==> config.mk <==
export PLATFORM = asap7
export DESIGN_NAME = instr_fetch_unit
export DESIGN_NICKNAME = d
export VERILOG_FILES = /design/src/rtl/instr_fetch_unit.sv
export SDC_FILE = /design/constraint.sdc
export NUM_CORES = 1
export LEC_CHECK = 0
export ABC_AREA = 1
export BUFFER_PORTS_ARGS = -buffer_cell BUFx2_ASAP7_75t_R
export CAP_MARGIN = 20
export CORE_MARGIN = 1
export CORE_UTILIZATION = 40
export CORNER = TC
export CTS_CLUSTER_DIAMETER = 25
export DETAILED_ROUTE_END_ITERATION = 8
export PLACE_DENSITY = 0.7
export SLEW_MARGIN = 15
export SYNTH_ARGS = -nofsm -noshare
export SYNTH_HDL_FRONTEND = slang
export SYNTH_SLANG_ARGS = --single-unit
export TNS_END_PERCENT = 1
==> constraint.sdc <==
# times in ps, capacitances in fF
create_clock -name clk -period 430 [get_ports clk]
set_input_delay 43 -clock clk [delete_from_list [all_inputs] [get_ports clk]]
set_output_delay 43 -clock clk [all_outputs]
set_load 5 [all_outputs]
==> src/rtl/instr_fetch_unit.sv <==
// rtl/instr_fetch_unit.sv - PC owner and single-outstanding instruction fetch front end
module instr_fetch_unit #(
  parameter int              XLEN     = 32,
  parameter logic [XLEN-1:0] RESET_PC = '0
) (
  input  logic            clk,
  input  logic            rst,
  output logic            imem_req_valid,
  input  logic            imem_req_ready,
  output logic [XLEN-1:0] imem_addr,
  input  logic            imem_rsp_valid,
  input  logic [XLEN-1:0] imem_rsp_data,
  output logic            instr_valid,
  input  logic            instr_ready,
  output logic [XLEN-1:0] instr,
  output logic [XLEN-1:0] instr_pc,
  input  logic            redirect_valid,
  input  logic [XLEN-1:0] redirect_pc,
  output logic [XLEN-1:0] pc_out,
  output logic            misaligned
);

  typedef enum logic [2:0] {
    S_IDLE = 3'd0,
    S_REQ  = 3'd1,
    S_WAIT = 3'd2,
    S_HOLD = 3'd3,
    S_TRAP = 3'd4
  } state_t;

  state_t          state, state_next;
  logic [XLEN-1:0] pc, pc_next;
  logic [XLEN-1:0] instr_next, instr_pc_next;
  logic            discard, discard_next;
  logic            misaligned_next;

  assign imem_addr = pc;
  assign pc_out    = pc;

  // State and datapath registers; synchronous active-low reset wins over everything.
  always_ff @(posedge clk) begin
    if (!rst) begin
      state      <= S_IDLE;
      pc         <= RESET_PC;
      discard    <= 1'b0;
      misaligned <= 1'b0;
      instr      <= '0;
      instr_pc   <= '0;
    end else begin
      state      <= state_next;
      pc         <= pc_next;
      discard    <= discard_next;
      misaligned <= misaligned_next;
      instr      <= instr_next;
      instr_pc   <= instr_pc_next;
    end
  end

  // Next-state and outputs: redirects outrank the fetch/consume handshakes.
  always_comb begin
    state_next      = state;
    pc_next         = pc;
    discard_next    = discard;
    misaligned_next = misaligned;
    instr_next      = instr;
    instr_pc_next   = instr_pc;
    imem_req_valid  = (state == S_REQ);
    instr_valid     = (state == S_HOLD);

    if (state != S_TRAP && redirect_valid) begin
      pc_next = redirect_pc;
      if (redirect_pc[1:0] != 2'b00) begin
        // Misaligned target: park until reset, any in-flight response is ignored.
        misaligned_next = 1'b1;
        discard_next    = 1'b0;
        state_next      = S_TRAP;
      end else begin
        case (state)
          S_REQ: begin
            // Request for the old PC was accepted this cycle; its response is stale.
            if (imem_req_ready) begin
              state_next   = S_WAIT;
              discard_next = 1'b1;
            end
          end
          S_WAIT: begin
            if (imem_rsp_valid) begin
              state_next   = S_REQ;
              discard_next = 1'b0;
            end else begin
              discard_next = 1'b1;
            end
          end
          default: state_next = S_REQ;
        endcase
      end
    end else begin
      case (state)
        S_IDLE: state_next = S_REQ;
        S_REQ: begin
          if (imem_req_ready) state_next = S_WAIT;
        end
        S_WAIT: begin
          if (imem_rsp_valid) begin
            if (discard) begin
              discard_next = 1'b0;
              state_next   = S_REQ;
            end else begin
              instr_next    = imem_rsp_data;
              instr_pc_next = pc;
              state_next    = S_HOLD;
            end
          end
        end
        S_HOLD: begin
          if (instr_ready) begin
            pc_next    = pc + XLEN'(4);
            state_next = S_REQ;
          end
        end
        default: state_next = S_TRAP;
      endcase
    end
  end

endmodule

==> asap7_excerpts/config.mk <==
# From asap7/config.mk (excerpt)
# A value set with ?= is a default, which the design's own settings replace.
export DONT_USE_CELLS          = *x1p*_ASAP7* *xp*_ASAP7*
export DONT_USE_CELLS          += SDF* ICG*
export IO_PLACER_H             ?= M4
export IO_PLACER_V             ?= M5
export PLACE_DENSITY ?= 0.60
export MIN_ROUTING_LAYER       ?= M2
export MIN_CLK_ROUTING_LAYER   ?= M4
export MAX_ROUTING_LAYER       ?= M7
==> asap7_excerpts/tech.lef <==
# From asap7/lef/asap7_tech_1x_201209.lef (excerpt)
LAYER M1
  TYPE ROUTING ;
  DIRECTION VERTICAL ;
  PITCH 0.036 ;
  WIDTH 0.018 ;
END M1
LAYER M2
  TYPE ROUTING ;
  DIRECTION HORIZONTAL ;
  WIDTH 0.018 ;
  PITCH 0.045 0.036 ;
END M2
LAYER M3
  TYPE ROUTING ;
  DIRECTION VERTICAL ;
  PITCH 0.036 ;
  WIDTH 0.018 ;
END M3
LAYER M4
  TYPE ROUTING ;
  DIRECTION HORIZONTAL ;
  PITCH 0.048 ;
  WIDTH 0.024 ;
END M4
LAYER M5
  TYPE ROUTING ;
  DIRECTION VERTICAL ;
  PITCH 0.048 ;
  WIDTH 0.024 ;
END M5
LAYER M6
  TYPE ROUTING ;
  DIRECTION HORIZONTAL ;
  PITCH 0.064 ;
  WIDTH 0.032 ;
END M6
LAYER M7
  TYPE ROUTING ;
  DIRECTION VERTICAL ;
  PITCH 0.064 ;
  WIDTH 0.032 ;
  TYPE ROUTING ;
  DIRECTION VERTICAL ;
END M7
# From asap7/lef/asap7sc7p5t_28_R_1x_220121a.lef (excerpt)
SITE asap7sc7p5t
  CLASS CORE ;
  SIZE 0.054 BY 0.270 ;
END asap7sc7p5t
==> asap7_excerpts/setRC.tcl <==
# From asap7/setRC.tcl (excerpt)
# Resistance in kohm and capacitance in fF, per um of wire. Final timing uses extracted values instead.
set_layer_rc -layer M2 -resistance 4.62311E-02 -capacitance 1.84542E-01
set_layer_rc -layer M3 -resistance 3.63251E-02 -capacitance 1.53955E-01
set_layer_rc -layer M4 -resistance 2.03083E-02 -capacitance 1.89434E-01
set_layer_rc -layer M5 -resistance 1.93005E-02 -capacitance 1.71593E-01
set_layer_rc -layer M6 -resistance 1.18619E-02 -capacitance 1.76146E-01
set_layer_rc -layer M7 -resistance 1.25311E-02 -capacitance 1.47030E-01
set_wire_rc -signal -resistance 3.23151E-02 -capacitance 1.73323E-01
set_wire_rc -clock -resistance 5.13971E-02 -capacitance 1.44549E-01
==> asap7_excerpts/cells.lib <==
/* Excerpt of the cell library that the flow read, with its values unchanged. It holds, for a
   selection of cell families, the type with the most total area after synthesis of run 1. Some
   cells of the worst setup path after synthesis of run 1 are included. Some of that path's arcs
   have their delay table, in full. Further tables are examples, with their first few index points
   only. Units and nominal conditions, the same in each file, are given once. Other cells,
   attributes and tables are omitted. */
/* asap7/lib/NLDM/asap7sc7p5t_OA_RVT_TT_nldm_211120.lib.gz */
library (asap7sc7p5t_OA_RVT_TT_nldm_211120) {
  delay_model : table_lookup;
  capacitive_load_unit (1,ff);
  leakage_power_unit : "1pW";
  time_unit : "1ps";
  voltage_unit : "1V";
  input_threshold_pct_fall : 50;
  input_threshold_pct_rise : 50;
  nom_temperature : 25;
  nom_voltage : 0.7;
  output_threshold_pct_fall : 50;
  output_threshold_pct_rise : 50;
  slew_lower_threshold_pct_fall : 10;
  slew_lower_threshold_pct_rise : 10;
  slew_upper_threshold_pct_fall : 90;
  slew_upper_threshold_pct_rise : 90;
  operating_conditions (PVT_0P7V_25C) {
    process : 1;
    temperature : 25;
    voltage : 0.7;
  }
  lu_table_template (delay_template_7x7_x1) {
    variable_1 : input_net_transition;
    variable_2 : total_output_net_capacitance;
  }
  cell (OA21x2_ASAP7_75t_R) {
    area : 0.10206;
    leakage_power () {
      value : 177.822;
    }
    pin (Y) {
      direction : output;
      function : "(A1 * B) + (A2 * B)";
      timing () {
        related_pin : "A1";
        timing_sense : positive_unate;
        timing_type : combinational;
        cell_rise (delay_template_7x7_x1) {
          index_1 ("5, 10, 20, 40, 80, 160, 320");
          index_2 ("1.44, 2.88, 5.76, 11.52, 23.04, 46.08, 92.16");
          values ( \
            "21.0349, 24.7127, 31.0961, 42.888, 65.8592, 111.526, 202.702", \
            "22.5516, 26.2269, 32.6024, 44.4034, 67.3865, 113.053, 204.213", \
            "25.8528, 29.4723, 35.859, 47.6353, 70.6087, 116.278, 207.46", \
            "31.4207, 35.1185, 41.488, 53.3278, 76.3307, 122.024, 213.208", \
            "39.0918, 42.889, 49.3248, 61.2205, 84.3366, 130.022, 221.215", \
            "49.5126, 53.5061, 60.0619, 71.9549, 95.0135, 140.977, 232.102", \
            "62.9081, 67.4055, 74.4146, 86.3333, 109.276, 155.125, 246.276" \
          );
        }
      }
    }
    pin (A1) {
      direction : input;
      capacitance : 0.554684;
      rise_capacitance : 0.547145;
      fall_capacitance : 0.554684;
    }
    pin (A2) {
      direction : input;
      capacitance : 0.584891;
      rise_capacitance : 0.583924;
      fall_capacitance : 0.584891;
    }
    pin (B) {
      direction : input;
      capacitance : 0.572654;
      rise_capacitance : 0.572654;
      fall_capacitance : 0.565111;
    }
  }
}
/* asap7/lib/NLDM/asap7sc7p5t_SEQ_RVT_TT_nldm_220123.lib */
library (asap7sc7p5t_SEQ_RVT_TT_nldm_220123) {
  lu_table_template (delay_template_7x7) {
    variable_1 : input_net_transition;
    variable_2 : total_output_net_capacitance;
  }
  power_lut_template (passive_power_template_7x1) {
    variable_1 : input_transition_time;
  }
  cell (DFFHQNx1_ASAP7_75t_R) {
    area : 0.2916;
    leakage_power () {
      value : 229.737;
    }
    pin (QN) {
      direction : output;
      function : "IQN";
      timing () {
        related_pin : "CLK";
        timing_sense : non_unate;
        timing_type : rising_edge;
        cell_rise (delay_template_7x7) {
          index_1 ("5, 10, 20, 40, 80, 160, 320");
          index_2 ("0.72, 1.44, 2.88, 5.76, 11.52, 23.04, 46.08");
          values ( \
            "46.8856, 51.7585, 59.6949, 73.0025, 96.6372, 142.289, 233.065", \
            "48.6113, 53.4897, 61.4278, 74.7336, 98.3684, 144.016, 234.801", \
            "51.8696, 56.7494, 64.6866, 77.9935, 101.628, 147.28, 238.056", \
            "57.2704, 62.1524, 70.0953, 83.3979, 107.046, 152.682, 243.462", \
            "64.7174, 69.5804, 77.5282, 90.8352, 114.478, 160.117, 250.894", \
            "74.8327, 79.7006, 87.6505, 100.964, 124.6, 170.263, 261.046", \
            "88.0252, 92.9301, 100.866, 114.184, 137.832, 183.475, 274.383" \
          );
        }
      }
    }
    pin (CLK) {
      direction : input;
      capacitance : 0.474736;
      rise_capacitance : 0.474467;
      fall_capacitance : 0.474736;
      internal_power () {
        when : "(!D * !QN)";
        fall_power (passive_power_template_7x1) {
          index_1 ("5, 10");
          values ( \
            "0.573837, 0.570405" \
          );
        }
      }
    }
    pin (D) {
      direction : input;
      capacitance : 0.558822;
      rise_capacitance : 0.558822;
      fall_capacitance : 0.555706;
    }
    ff (IQN,IQNN) {
      clocked_on : "CLK";
      next_state : "!D";
    }
  }
}
/* asap7/lib/NLDM/asap7sc7p5t_SIMPLE_RVT_TT_nldm_211120.lib.gz */
library (asap7sc7p5t_SIMPLE_RVT_TT_nldm_211120) {
  lu_table_template (delay_template_7x7_x1) {
    variable_1 : input_net_transition;
    variable_2 : total_output_net_capacitance;
  }
  cell (NOR2x1_ASAP7_75t_R) {
    area : 0.08748;
    leakage_power () {
      value : 82.0628;
    }
    pin (Y) {
      direction : output;
      function : "(!A * !B)";
    }
    pin (A) {
      direction : input;
      capacitance : 1.00136;
      rise_capacitance : 0.963743;
      fall_capacitance : 1.00136;
    }
    pin (B) {
      direction : input;
      capacitance : 1.01718;
      rise_capacitance : 1.01718;
      fall_capacitance : 1.01471;
    }
  }
  cell (OR3x2_ASAP7_75t_R) {
    area : 0.10206;
    pin (Y) {
      direction : output;
      function : "(A) + (B) + (C)";
      timing () {
        related_pin : "B";
        timing_sense : positive_unate;
        timing_type : combinational;
        cell_fall (delay_template_7x7_x1) {
          index_1 ("5, 10, 20, 40, 80, 160, 320");
          index_2 ("1.44, 2.88, 5.76, 11.52, 23.04, 46.08, 92.16");
          values ( \
            "34.2486, 38.3978, 45.0231, 56.0311, 75.8, 113.653, 188.683", \
            "35.4206, 39.5707, 46.188, 57.2336, 76.9991, 114.833, 189.881", \
            "37.7936, 41.9452, 48.5763, 59.6367, 79.4103, 117.25, 192.278", \
            "42.6835, 46.7935, 53.415, 64.4207, 84.1853, 122.031, 197.049", \
            "50.7643, 55.0868, 61.9103, 73.1987, 93.076, 130.97, 205.968", \
            "62.7933, 67.4338, 74.4996, 86.0082, 106.103, 144.356, 219.366", \
            "81.022, 86.0002, 93.5803, 105.477, 125.958, 164.139, 239.452" \
          );
        }
      }
    }
    pin (A) {
      direction : input;
      capacitance : 0.59146;
      rise_capacitance : 0.59146;
      fall_capacitance : 0.590717;
    }
    pin (B) {
      direction : input;
      capacitance : 0.551112;
      rise_capacitance : 0.539741;
      fall_capacitance : 0.551112;
    }
    pin (C) {
      direction : input;
      capacitance : 0.58047;
      rise_capacitance : 0.568895;
      fall_capacitance : 0.58047;
    }
  }
}
-- Cells and area after synthesis of run 1, for the excerpt's cell types
- cells by type (cell type ; count ; area (sq um)):
    DFFHQNx1 ; 101 ; 29.452
    NOR2x1 ; 114 ; 9.973
    OA21x2 ; 89 ; 9.083
    OR3x2 ; 1 ; 0.102
    other types (26) ; 462 ; 38.797
    total ; 767 ; 87.407

-- Worst setup path after synthesis of run 1, arc by arc
Ideal clock, no wire load.
- path kind: reg2reg
- launch clock arrival: 0.0 ps
- arc by arc (cell type ; timing arc ; edges ; input slew (ps) ; load (fF) ; arc delay (ps)):
    DFFHQNx1 ; CLK->QN ; rise->rise ; 0.0 ; 1.17 ; 48.2
    INVx1 ; A->Y ; rise->fall ; 22.2 ; 2.22 ; 16.7
    OR3x2 ; B->Y ; fall->fall ; 19.6 ; 5.19 ; 47.2
    NAND2x2 ; B->Y ; fall->rise ; 27.4 ; 9.95 ; 34.0
    NAND2x2 ; B->Y ; rise->fall ; 50.5 ; 5.08 ; 23.5
    INVx2 ; A->Y ; fall->rise ; 28.3 ; 4.24 ; 20.2
    BUFx3 ; A->Y ; rise->rise ; 24.7 ; 7.36 ; 30.4
    OA21x2 ; A1->Y ; rise->rise ; 25.8 ; 0.57 ; 25.3
    OA21x2 ; B->Y ; rise->rise ; 8.8 ; 0.56 ; 20.4
- arrival: 265.8 ps
- required time: 409.9 ps
- setup slack: 144.1 ps

==> metrics.md, run 1 <==
| Metric | Value |
|---|---|
| Peak Freq | `2868 MHz` |
| Total gr overflow | `0` |
| TNS Setup | `0 ps` |
| First-pass GRT wire length | `3.094 mm` |
| Count of cell types in the netlist | `30` |
| Area Growth Syn to Fin | `18.92%` |
| Clk root buf | `BUFx4` |
| DP HPWL | `1.519 mm` |
| Wire length on M3 | `871 um` |
| Post-Syn Area | `87.41 um2` |
| Post-Syn Instances | `767` |
| Initial DRC Count | `124` |
| Clk buf depth | `2` |
| Area leader, netlist | `DFFHQNx1` |
| DR WL/cell | `1.913 um` |
| Post-CTS setup buffers | `0` |
| Port Buffers | `200` |
| Placed inst area | `100.2 um2` |
| RSZ-0062 raised after global routing | `no` |
| Clock sink count | `101` |
| Crit path cell chain | `INVx1 > OR3x2 > NAND2x2 > BUFx3 > NAND2x1 > OR4x1 > AOI21x1` |
| Worst Setup Path Type | `register to register` |
| Hold_ws | `6.714 ps` |
| PwrDens | `6234 nW/um2` |
| Reg2reg end | `imem_addr[13]$_SDFFE_PN0P_` |
| Synthesized flop and latch total | `101` |
| Max-Slew Margin vs Limit | `41.04%` |
| Crit start category | `register` |
| Maximum VDD drop | `1.853 mV` |
| Critical Path End Type | `register` |
| Antenna cells | `0` |
| Top cell type's share of synthesized area | `33.69%` |
| Reg2Reg Launch Point | `state[0]$_SDFFE_PN0P_` |
| DP Cell Count | `1014` |
| Leakage | `101.7 nW` |
| Critical path required time | `484 ps` |
| Vias | `6419` |
| CTS Buf Count | `9` |
| Status | `completed` |
| Max Cap Viol | `0` |
| Total GRT Usage | `8.603%` |
| Worst endpoint data arrival time | `403 ps` |
| Nets | `996` |
| Post-synth top flop | `DFFHQNx1` |
| CP endpoint | `imem_addr[13]$_SDFFE_PN0P_` |
| Clk Latency, worst-skew pair | `70 ps` |
| Ports | `201` |
| Vias in the first global route | `6146` |
| Die area | `281.6 um2` |
| Ys Warns | `1` |
| HP Class | `input port to register` |
| DRT Pass-1 Iters | `4` |
| Hold Violations, Final | `0` |
| Slew Limit Fails | `0` |
| Crit path largest cell delay | `69 ps` |
| Worst slew pin tran | `188.7 ps` |
| Drt drc | `0` |
| Commonest cells after routing, fill and taps aside | `BUFx2 (209), NOR2x1 (114), INVx1 (112)` |
| Post-synthesis sequential area ratio | `33.69%` |
| Die height | `16.78 um` |
| Sequential Area | `29.45 um2` |
| Clk_skew | `5.634 ps` |
| M4 WL | `186 um` |
| Fin crit period | `348.6 ps` |
| Die Span X | `16.78 um` |
| Async SR Flop Fraction | `0%` |
| Routability Congestion | `0.5563` |
| Endpoints failing setup | `0` |
| Multi-input logic area | `47.15 um2` |
| Flop-to-flop setup slack | `81 ps` |
| # rows | `54` |
| Mapped Nets | `837` |
| Max FO, Critical Path | `39` |
| Slowest-stage cell, CP | `BUFx3` |
| WL M2 | `802 um` |
| CTS tree | `built` |
| CP Launch Point | `state[0]$_SDFFE_PN0P_` |
| Antenna Nets Post-Route | `0` |
| Reg clk slew, reported paths | `33 ps` |
| Initial Util | `40.67%` |
| Largest net degree at the start of global routing | `83` |
| Mean post-synth cell area | `0.1140 um2` |
| R2R depth | `7` |
| Share of layout cells above drive strength 1 | `45.76%` |
| Crit share post-route | `81.08%` |
| Core area | `214.9 um2` |
| Synth top area cells | `DFFHQNx1 (34%), NOR2x1 (11%), OA21x2 (10%)` |
| DR vias/cell | `6.178` |
| Commonest non-fill, non-tap cell in the layout | `BUFx2` |
| Cell area after layout | `103.9 um2` |
| Fillcell total | `1255` |
| Non-filler instance count after layout | `1039` |
| CTS H-tree depth | `3` |
| Post-Route WL | `1.988 mm` |
[area by class of cell]
type	instances	share of cell area, %
Inverter	115	4.895
Clock inverter	4	0.8416
Tap cell	108	3.030
Clock buffer	12	2.146
Sequential cell	101	28.33
Multi-Input combinational cell	484	45.36
Timing Repair Buffer	215	15.39
[power by group]
part           total [W]  internal [W]  switching [W]
clock           0.000223      0.000114       0.000109
combinational   0.000129     0.0000474      0.0000814
sequential      0.000296      0.000287     0.00000899
total           0.000648      0.000449       0.000199
[flip-flops by register name, indices dropped and copies added, names as in the netlist]
| signal | cells |
|---|---|
| instr | 32 |
| discard | 1 |
| imem_addr | 32 |
| misaligned | 1 |
| state | 3 |
| instr_pc | 32 |
[worst min path at each step]
stage | start | endpoint | slack, ps | depth (start not counted)
6_report | redirect_pc[8] | imem_addr[8]$_SDFFE_PN0P_ | 7 | 4
5_1_grt | imem_rsp_data[21] | instr[21]$_SDFFE_PN0P_ | 0.9 | 3
4_1_cts | redirect_pc[8] | imem_addr[8]$_SDFFE_PN0P_ | 4 | 4
3_5_place_dp | misaligned$_SDFFE_PN0P_ | misaligned$_SDFFE_PN0P_ | 55 | 1
3_3_place_gp | misaligned$_SDFFE_PN0P_ | misaligned$_SDFFE_PN0P_ | 55 | 1
2_1_floorplan | redirect_pc[15] | imem_addr[15]$_SDFFE_PN0P_ | 52 | 2
[stage by stage]
step | util, % | total power (W) | setup WS [ps]
4_1_cts | 48.36 | 0.0006527 | 86.39
6_report | 48.36 | 0.0006480 | 81.37
2_1_floorplan | - | 0.0004085 | 144.1
5_1_grt | 48.36 | 0.0006672 | 69.23
3_3_place_gp | 46.61 | 0.0004365 | 101.9
3_5_place_dp | 46.61 | 0.0004373 | 94.53
[synth_stat cells (4+ instances only)]
library cell  number
NOR2x1           114
INVx1            113
DFFHQNx1         101
AND2x2            92
OA21x2            89
NAND2x1           70
BUFx2             49
AOI21x1           38
OAI21x1           22
AO21x1            14
AND3x1            10
BUFx4f             8
BUFx6f             6
OR4x1              5
AOI22x1            4
BUFx3              4
NAND3x1            4
NOR3x1             4
XOR2x2             4
[cells by family (layout without fill, tap and decap cells)]
group / after synthesis / after routing / synth area share, %
AND/OR/NAND/NOR: 308 / 308 / 31.88
buffers and inverters: 182 / 346 / 12.36
AO/OA/AOI/OAI: 172 / 172 / 21.33
flip-flops: 101 / 101 / 33.69
XOR/XNOR: 4 / 4 / 0.7339
[critical path: cells and delay by family, from the launching register on]
| family | cells | cell delay [ps] |
|---|---|---|
| AOI/OAI and AO/OA | 1 | 13 |
| buffers and inverters | 2 | 88 |
| DFF | 1 | 59 |
| and+or+nand+nor | 4 | 157 |
[routing by layer]
layer,vias to the layer above,share of wire [%],track usage [%]
M1,2656,-,-
M2,3268,40,19.97
M3,359,44,15.80
M4,136,9.4,2.753
M5,0,6.4,3.817
M6,0,0,0
M7,-,0,0
[what timing repair did]
action / 4_1_cts / 5_1_grt
resized for setup: 0 / 0
hold buffers: 9 / 0
endpoints found under the hold margin: 9 / 0
No activity file was read; power rests on OpenSTA's default activity.
==> inputs of run 2 (changes only) <==
--- a/config.mk
+++ b/config.mk
@@ -13,7 +13,7 @@
 export CORNER = TC
 export CTS_CLUSTER_DIAMETER = 25
 export DETAILED_ROUTE_END_ITERATION = 8
-export PLACE_DENSITY = 0.7
+export PLACE_DENSITY = 0.73
 export SLEW_MARGIN = 15
 export SYNTH_ARGS = -nofsm -noshare
 export SYNTH_HDL_FRONTEND = slang
==> constraint.sdc (replaced) <==
# times in ps, capacitances in fF
create_clock -name clk -period 290 [get_ports clk]
set_input_delay 29 -clock clk [delete_from_list [all_inputs] [get_ports clk]]
set_output_delay 29 -clock clk [all_outputs]
set_load 5 [all_outputs]
==> run 2 against run 1 <==
The flow now finishes with violations (negative setup slack). Worst hold slack worse by 2.0 ps. Cell count grew 6.6%. Wire length is 3.5% higher. Sequential power up 49%. Die area is the same. Core utilization increased by 2.7 points. First-iteration DRC count fell by 23%. Combinational power is 66% higher. Clock skew fell by 0.60 ps. Power grew 43%.
==> metrics.md, run 2 (synthesis results as in run 1) <==
| Metric | Value |
|---|---|
| Status | `finished, violations left` |
| Failing checks | `negative setup slack` |
| Crit share post-route | `100.2% (+19 points)` |
| GRT busiest layer | `M2` |
| Die height | `16.78 um (unchanged)` |
| DR vias/cell | `6.153 (-0.40%)` |
| Wire length on M3 | `932 um (+7.0%)` |
| Maximum VDD drop | `2.953 mV (+59%)` |
| CTS Buf Count | `9 (unchanged)` |
| Crit start category | `register` |
| Crit path largest cell delay | `62 ps (-7 ps)` |
| Final setup margin | `-0.4518 ps (-81.82 ps)` |
| Crit path cell chain | `INVx2 > OR3x2 > NAND2x2 > NAND2x2 > NOR2x2 > BUFx24 > AND2x2 > OA21x2` |
| Final core occ | `51.02% (+2.7 points)` |
| Clk_skew | `5.035 ps (-0.5987 ps)` |
| Flop-to-flop setup slack | `-0.5 ps (-82 ps)` |
| Vias | `6818 (+6.2%)` |
| Crit path depth | `8 (+1)` |
| Total GRT Usage | `8.827% (+0.22 points)` |
| Clk buf depth | `2 (unchanged)` |
| DR WL/cell | `1.856 um (-3.0%)` |
| Antenna cells | `0 (unchanged)` |
| DRT Pass-1 Iters | `4 (unchanged)` |
| Clk Latency, worst-skew pair | `67 ps (-3 ps)` |
| CP Launch Point | `state[1]$_SDFFE_PN0P_` |
| Largest net degree at the start of global routing | `73 (-12%)` |
| Die area | `281.6 um2 (unchanged)` |
| PwrDens | `8477 nW/um2 (+36%)` |
| Antenna Nets Post-Route | `0 (unchanged)` |
| Total gr overflow | `0 (unchanged)` |
| Worst Setup Path Type | `register to register` |
| WL M2 | `826 um (+3.0%)` |
| Area Growth Syn to Fin | `25.45%` |
| Die Span X | `16.78 um (unchanged)` |
| Nets | `1067 (+7.1%)` |
| Buf/Inv on CP | `2 (unchanged)` |
| Clock sink count | `101 (unchanged)` |
| CP endpoint | `instr[0]$_SDFFE_PN0P_` |
| Commonest cells after routing, fill and taps aside | `BUFx2 (265), NOR2x1 (114), INVx1 (110)` |
| Critical path required time | `345 ps (-139 ps)` |
| Most used cell, CP | `NAND2x2` |
| Slew Limit Fails | `0 (unchanged)` |
| Initial Util | `40.67% (unchanged)` |
| CTS tree | `built` |
| Port Buffers | `200 (unchanged)` |
| R2R depth | `8 (+1)` |
| Share of layout cells above drive strength 1 | `49.90% (+4.1 points)` |
| Leakage | `110.2 nW (+8.4%)` |
| Max Cap Viol | `0 (unchanged)` |
| Ports | `201 (unchanged)` |
| Initial DRC Count | `96 (-23%)` |
| Reg clk slew, reported paths | `30 ps (-3 ps)` |
| Drt drc | `0 (unchanged)` |
| Fin crit period | `290.5 ps (-58.18 ps)` |
| Worst slew pin tran | `109.5 ps (-79.21 ps)` |
| Critical path's top delay family | `simple AND/OR/NAND/NOR gates` |
| # rows | `54 (unchanged)` |
| Slowest-stage cell, CP | `DFFHQNx1` |
| Setup WS pre-CTS | `0.2906 ps (-94.24 ps)` |
| Endpoints failing setup | `1 (+1)` |
| Non-filler instance count after layout | `1108 (+6.6%)` |
| Peak Freq | `3443 MHz (+20%)` |
| Fillcell total | `1152 (-8.2%)` |
| Clk root buf | `BUFx4` |
| Reg2reg end | `instr[0]$_SDFFE_PN0P_` |
| Routability Congestion | `0.5508 (-0.99%)` |
| M2 Use GR | `21.12% (+1.2 points)` |
| Max FO, Critical Path | `46 (+18%)` |
| Max-Slew Margin vs Limit | `65.79% (+25 points)` |
| M4 usage | `2.183% (-0.57 points)` |
| Reg2Reg Launch Point | `state[1]$_SDFFE_PN0P_` |
| Vias in the first global route | `6496 (+5.7%)` |
| M4 WL | `188 um (+1.1%)` |
| Worst endpoint data arrival time | `345 ps (-58 ps)` |
| Post-Route WL | `2.057 mm (+3.5%)` |
| HP Class | `input port to register` |
| Critical Path End Type | `register` |
| Commonest non-fill, non-tap cell in the layout | `BUFx2` |
| Hold Violations, Final | `0 (unchanged)` |
| RSZ-0062 raised after global routing | `yes` |
| Grt M3 use | `16.56% (+0.77 points)` |
| CTS H-tree depth | `3 (unchanged)` |
| DP HPWL | `1.572 mm (+3.5%)` |
| Core area | `214.9 um2 (unchanged)` |
| Total Power | `0.0009295 W (+43%)` |
| DP Cell Count | `1028 (+1.4%)` |
| First-pass GRT wire length | `3.208 mm (+3.7%)` |
==> run 2: changes by cell type in the layout (fill, tap and decap cells not counted), sizes merged <==
cell     delta
CKINVDC     -2
INV         -1
BUF        +72
==> run 2: layer usage <==
| metal | share of wire [%] | up-vias |
|---|---|---|
| M1 | - | 2796 |
| M2 | 40 | 3494 |
| M3 | 45 | 398 |
| M4 | 9.1 | 130 |
| M5 | 5.3 | 0 |
| M6 | 0 | 0 |
| M7 | 0 | - |
==> run 2: layout make-up <==
| type | instances | area [um2] | share of cell area (%) |
|---|---|---|---|
| multi-input cells | 484 | 47.21 | 43.05 |
| well taps | 108 | 3.149 | 2.872 |
| clock inverters | 1 | 0.1021 | 0.09307 |
| flip-flops and latches | 101 | 29.47 | 26.87 |
| clock buffers | 13 | 1.983 | 1.808 |
| repair buffers | 286 | 22.60 | 20.61 |
| inverters | 115 | 5.147 | 4.694 |
==> run 2: through the flow <==
| stage | area, um2 | hold WS [ps] | TNS (ps) |
|---|---|---|---|
| after floorplan | 87.41 | 37.62 | 0 |
| after global placement | 102.2 | 53.98 | 0 |
| after detailed placement | 102.2 | 54.25 | 0 |
| after CTS | 108.7 | 0.7611 | -0.2700 |
| after global routing | 109.7 | 0.4332 | -78.18 |
| final | 109.7 | 4.678 | -0.4518 |
==> run 2: worst min-delay path by stage <==
stage	from	to	slack [ps]	cells past startpoint
after floorplan	redirect_pc[15]	imem_addr[15]$_SDFFE_PN0P_	38	2
after global placement	misaligned$_SDFFE_PN0P_	misaligned$_SDFFE_PN0P_	54	1
after detailed placement	misaligned$_SDFFE_PN0P_	misaligned$_SDFFE_PN0P_	54	1
after CTS	redirect_pc[7]	imem_addr[7]$_SDFFE_PN0P_	0.8	4
after global routing	redirect_pc[27]	imem_addr[27]$_SDFFE_PN0P_	0.4	4
final	redirect_pc[11]	imem_addr[11]$_SDFFE_PN0P_	5	4
==> run 2: worst min-delay path, delay by kind of cell <==
kind	cells	cell delay (ps)
buffers and inverters	2	33
AND/OR/NAND/NOR	1	14
AO/OA/AOI/OAI	1	12
==> run 2: report_power, final <==
| part | total, W | internal (W) | switching (W) |
|---|---|---|---|
| logic | 0.000214 | 0.0000871 | 0.000127 |
| registers | 0.000440 | 0.000427 | 0.0000131 |
| clock network | 0.000276 | 0.000137 | 0.000139 |
| total | 0.000930 | 0.000650 | 0.000279 |
==> run 2: what timing repair did <==
item                       CTS  global route
setup endpoints to repair    2            48
gates resized for setup      2            10
hold endpoints to repair    56             4
pin swaps                    0             1
setup buffers                0             2
hold buffers                60             4
==> inputs of run 3 (changes only) <==
--- a/config.mk
+++ b/config.mk
@@ -13,7 +13,9 @@
 export CORNER = TC
 export CTS_CLUSTER_DIAMETER = 25
 export DETAILED_ROUTE_END_ITERATION = 8
+export GPL_TIMING_DRIVEN = 0
 export PLACE_DENSITY = 0.73
+export SKIP_CTS_REPAIR_TIMING = 1
 export SLEW_MARGIN = 15
 export SYNTH_ARGS = -nofsm -noshare
 export SYNTH_HDL_FRONTEND = slang
==> run 3 against run 2 <==
The run now ends clean. Sequential share of layout area fell by 0.94 points. Global-route usage rose by 0.19 points. Cell count is 4.7% higher. Fmax rose by 0.68%. Clock skew rose by 0.92 ps. Via count rose by 3.1%. Die area unchanged. Sequential cell count did not move. Highest routed layer unchanged.
==> metrics.md, run 3 (synthesis results as in run 1) <==
| Metric | Value |
|---|---|
| Ports | `201 (unchanged)` |
| Most used cell, CP | `NAND2x2` |
| Status | `completed` |
| Crit share post-route | `99.48% (-0.68 points)` |
| Clk root buf | `BUFx4` |
| Reg clk slew, reported paths | `32 ps (+2 ps)` |
| Post-Route WL | `2.167 mm (+5.3%)` |
| Initial DRC Count | `111 (+16%)` |
| Worst endpoint data arrival time | `345 ps (about the same)` |
| Max Cap Viol | `0 (unchanged)` |
| Routability Congestion | `0.5629 (+2.2%)` |
| Setup WS pre-CTS | `-31.55 ps (-31.84 ps)` |
| Critical Path End Type | `register` |
| Clk Latency, worst-skew pair | `68 ps (about the same)` |
| Max FO, Critical Path | `10 (-78%)` |
| Commonest cells after routing, fill and taps aside | `BUFx2 (307), NOR2x1 (113), INVx1 (110)` |
| Die area | `281.6 um2 (unchanged)` |
| # rows | `54 (unchanged)` |
| Maximum VDD drop | `2.214 mV (-25%)` |
| Commonest non-fill, non-tap cell in the layout | `BUFx2` |
| Antenna Nets Post-Route | `0 (unchanged)` |
| Total GRT Usage | `9.013% (+0.19 points)` |
| Worst Setup Path Type | `register to register` |
| Buf/Inv on CP | `3 (+1)` |
| CTS Buf Count | `9 (unchanged)` |
| Crit start category | `register` |
| Area Growth Syn to Fin | `29.99%` |
| CTS H-tree depth | `3 (unchanged)` |
| Vias in the first global route | `6284 (-3.3%)` |
| Slowest-stage cell, CP | `DFFHQNx1` |
| Crit path largest cell delay | `62 ps (about the same)` |
| RSZ-0062 raised after global routing | `yes` |
| Antenna cells | `0 (unchanged)` |
| Die Span X | `16.78 um (unchanged)` |
| Die height | `16.78 um (unchanged)` |
| Fin crit period | `288.5 ps (-1.971 ps)` |
| Final setup margin | `1.519 ps (+1.971 ps)` |
| Largest net degree at the start of global routing | `17 (-77%)` |
| Clk buf depth | `2 (unchanged)` |
| Clk_skew | `5.952 ps (+0.9164 ps)` |
| Vias | `7032 (+3.1%)` |
| Cell area after layout | `113.6 um2 (+3.6%)` |
| DR vias/cell | `6.062 (-1.5%)` |
| Drt drc | `0 (unchanged)` |
| Endpoints failing setup | `0 (-1)` |
| Hold Violations, Final | `0 (unchanged)` |
| CTS tree | `built` |
| HP Class | `input port to register` |
| Critical path's top delay family | `simple AND/OR/NAND/NOR gates` |
| Port Buffers | `199 (-0.50%)` |
| Slew Limit Fails | `0 (unchanged)` |
| Nets | `1118 (+4.8%)` |
| Share of layout cells above drive strength 1 | `52.47% (+2.6 points)` |
| Critical path required time | `346 ps (+2 ps)` |
| DR WL/cell | `1.868 um (+0.63%)` |
| Total gr overflow | `0 (unchanged)` |
| PwrDens | `8648 nW/um2 (+2.0%)` |
| First-pass GRT wire length | `3.223 mm (+0.47%)` |
| Core area | `214.9 um2 (unchanged)` |
| DRT Pass-1 Iters | `3 (-1)` |
| Leakage | `115.8 nW (+5.0%)` |
| Clock sink count | `101 (unchanged)` |
| Peak Freq | `3466 MHz (+0.68%)` |
| Hold_ws | `2.828 ps (-1.850 ps)` |
| Crit path cell chain | `INVx2 > OR3x2 > NAND2x2 > NAND2x2 > NOR2x2 > BUFx3 > BUFx6f > AND2x2 > OA21x2` |
| Max-Slew Margin vs Limit | `77.15% (+11 points)` |
| Initial Util | `40.67% (unchanged)` |
| Worst slew pin tran | `73.12 ps (-36.34 ps)` |
| Placed inst area | `105.1 um2 (+2.8%)` |
| DP HPWL | `1.698 mm (+8.0%)` |
run 3: per-stage QoR:
step                      setup TNS, ps  std cells  total power [W]  util [%]
after floorplan                       0        767        0.0006056         -
after global placement            -1302       1074        0.0006633     48.88
after detailed placement          -1446       1074        0.0006642     48.88
after CTS                         -1614       1089        0.0009641     50.05
after global routing             -81.12       1160         0.001007     52.86
final                                 0       1160        0.0009827     52.86
run 3: layer usage:
layer,routed length (um),track usage (%),vias up,share of wire (%)
M7,0,0,-,0
M6,0,0,0,0
M2,839,21.07,3560,39
M1,-,-,2899,-
M4,211,2.253,126,9.7
M5,106,3.270,0,4.9
M3,1010,17.46,447,47
run 3: path summary, 6_finish.rpt:
kind,end,slack [ps],start,cells past startpoint
min reg2reg,misaligned$_SDFFE_PN0P_,53,misaligned$_SDFFE_PN0P_,1
max reg2reg,instr[22]$_SDFFE_PN0P_,2,state[0]$_SDFFE_PN0P_,9
min,imem_addr[23]$_SDFFE_PN0P_,3,redirect_pc[23],4
max,instr[22]$_SDFFE_PN0P_,2,state[0]$_SDFFE_PN0P_,9
run 3: power by group:
group / switching [W] / internal (W) / total (W)
combinational: 0.000131 / 0.0000963 / 0.000227
clock: 0.000146 / 0.000169 / 0.000315
sequential: 0.0000136 / 0.000426 / 0.000440
total: 0.000291 / 0.000691 / 0.000983
run 3: cell type report:
class,count,area (um2)
fillers,1199,101.3
multi-input cells,484,47.27
flip-flops and latches,101,29.47
repair buffers,270,19.92
plain buffers,67,6.167
inverters,115,5.132
well taps,108,3.149
clock buffers,13,2.347
clock inverters,2,0.1750
run 3: worst min-delay path, cell delays in order:
cell and delay (ps):
BUFx2 15, OA21x2 23, NAND2x1 12, AOI21x1 9
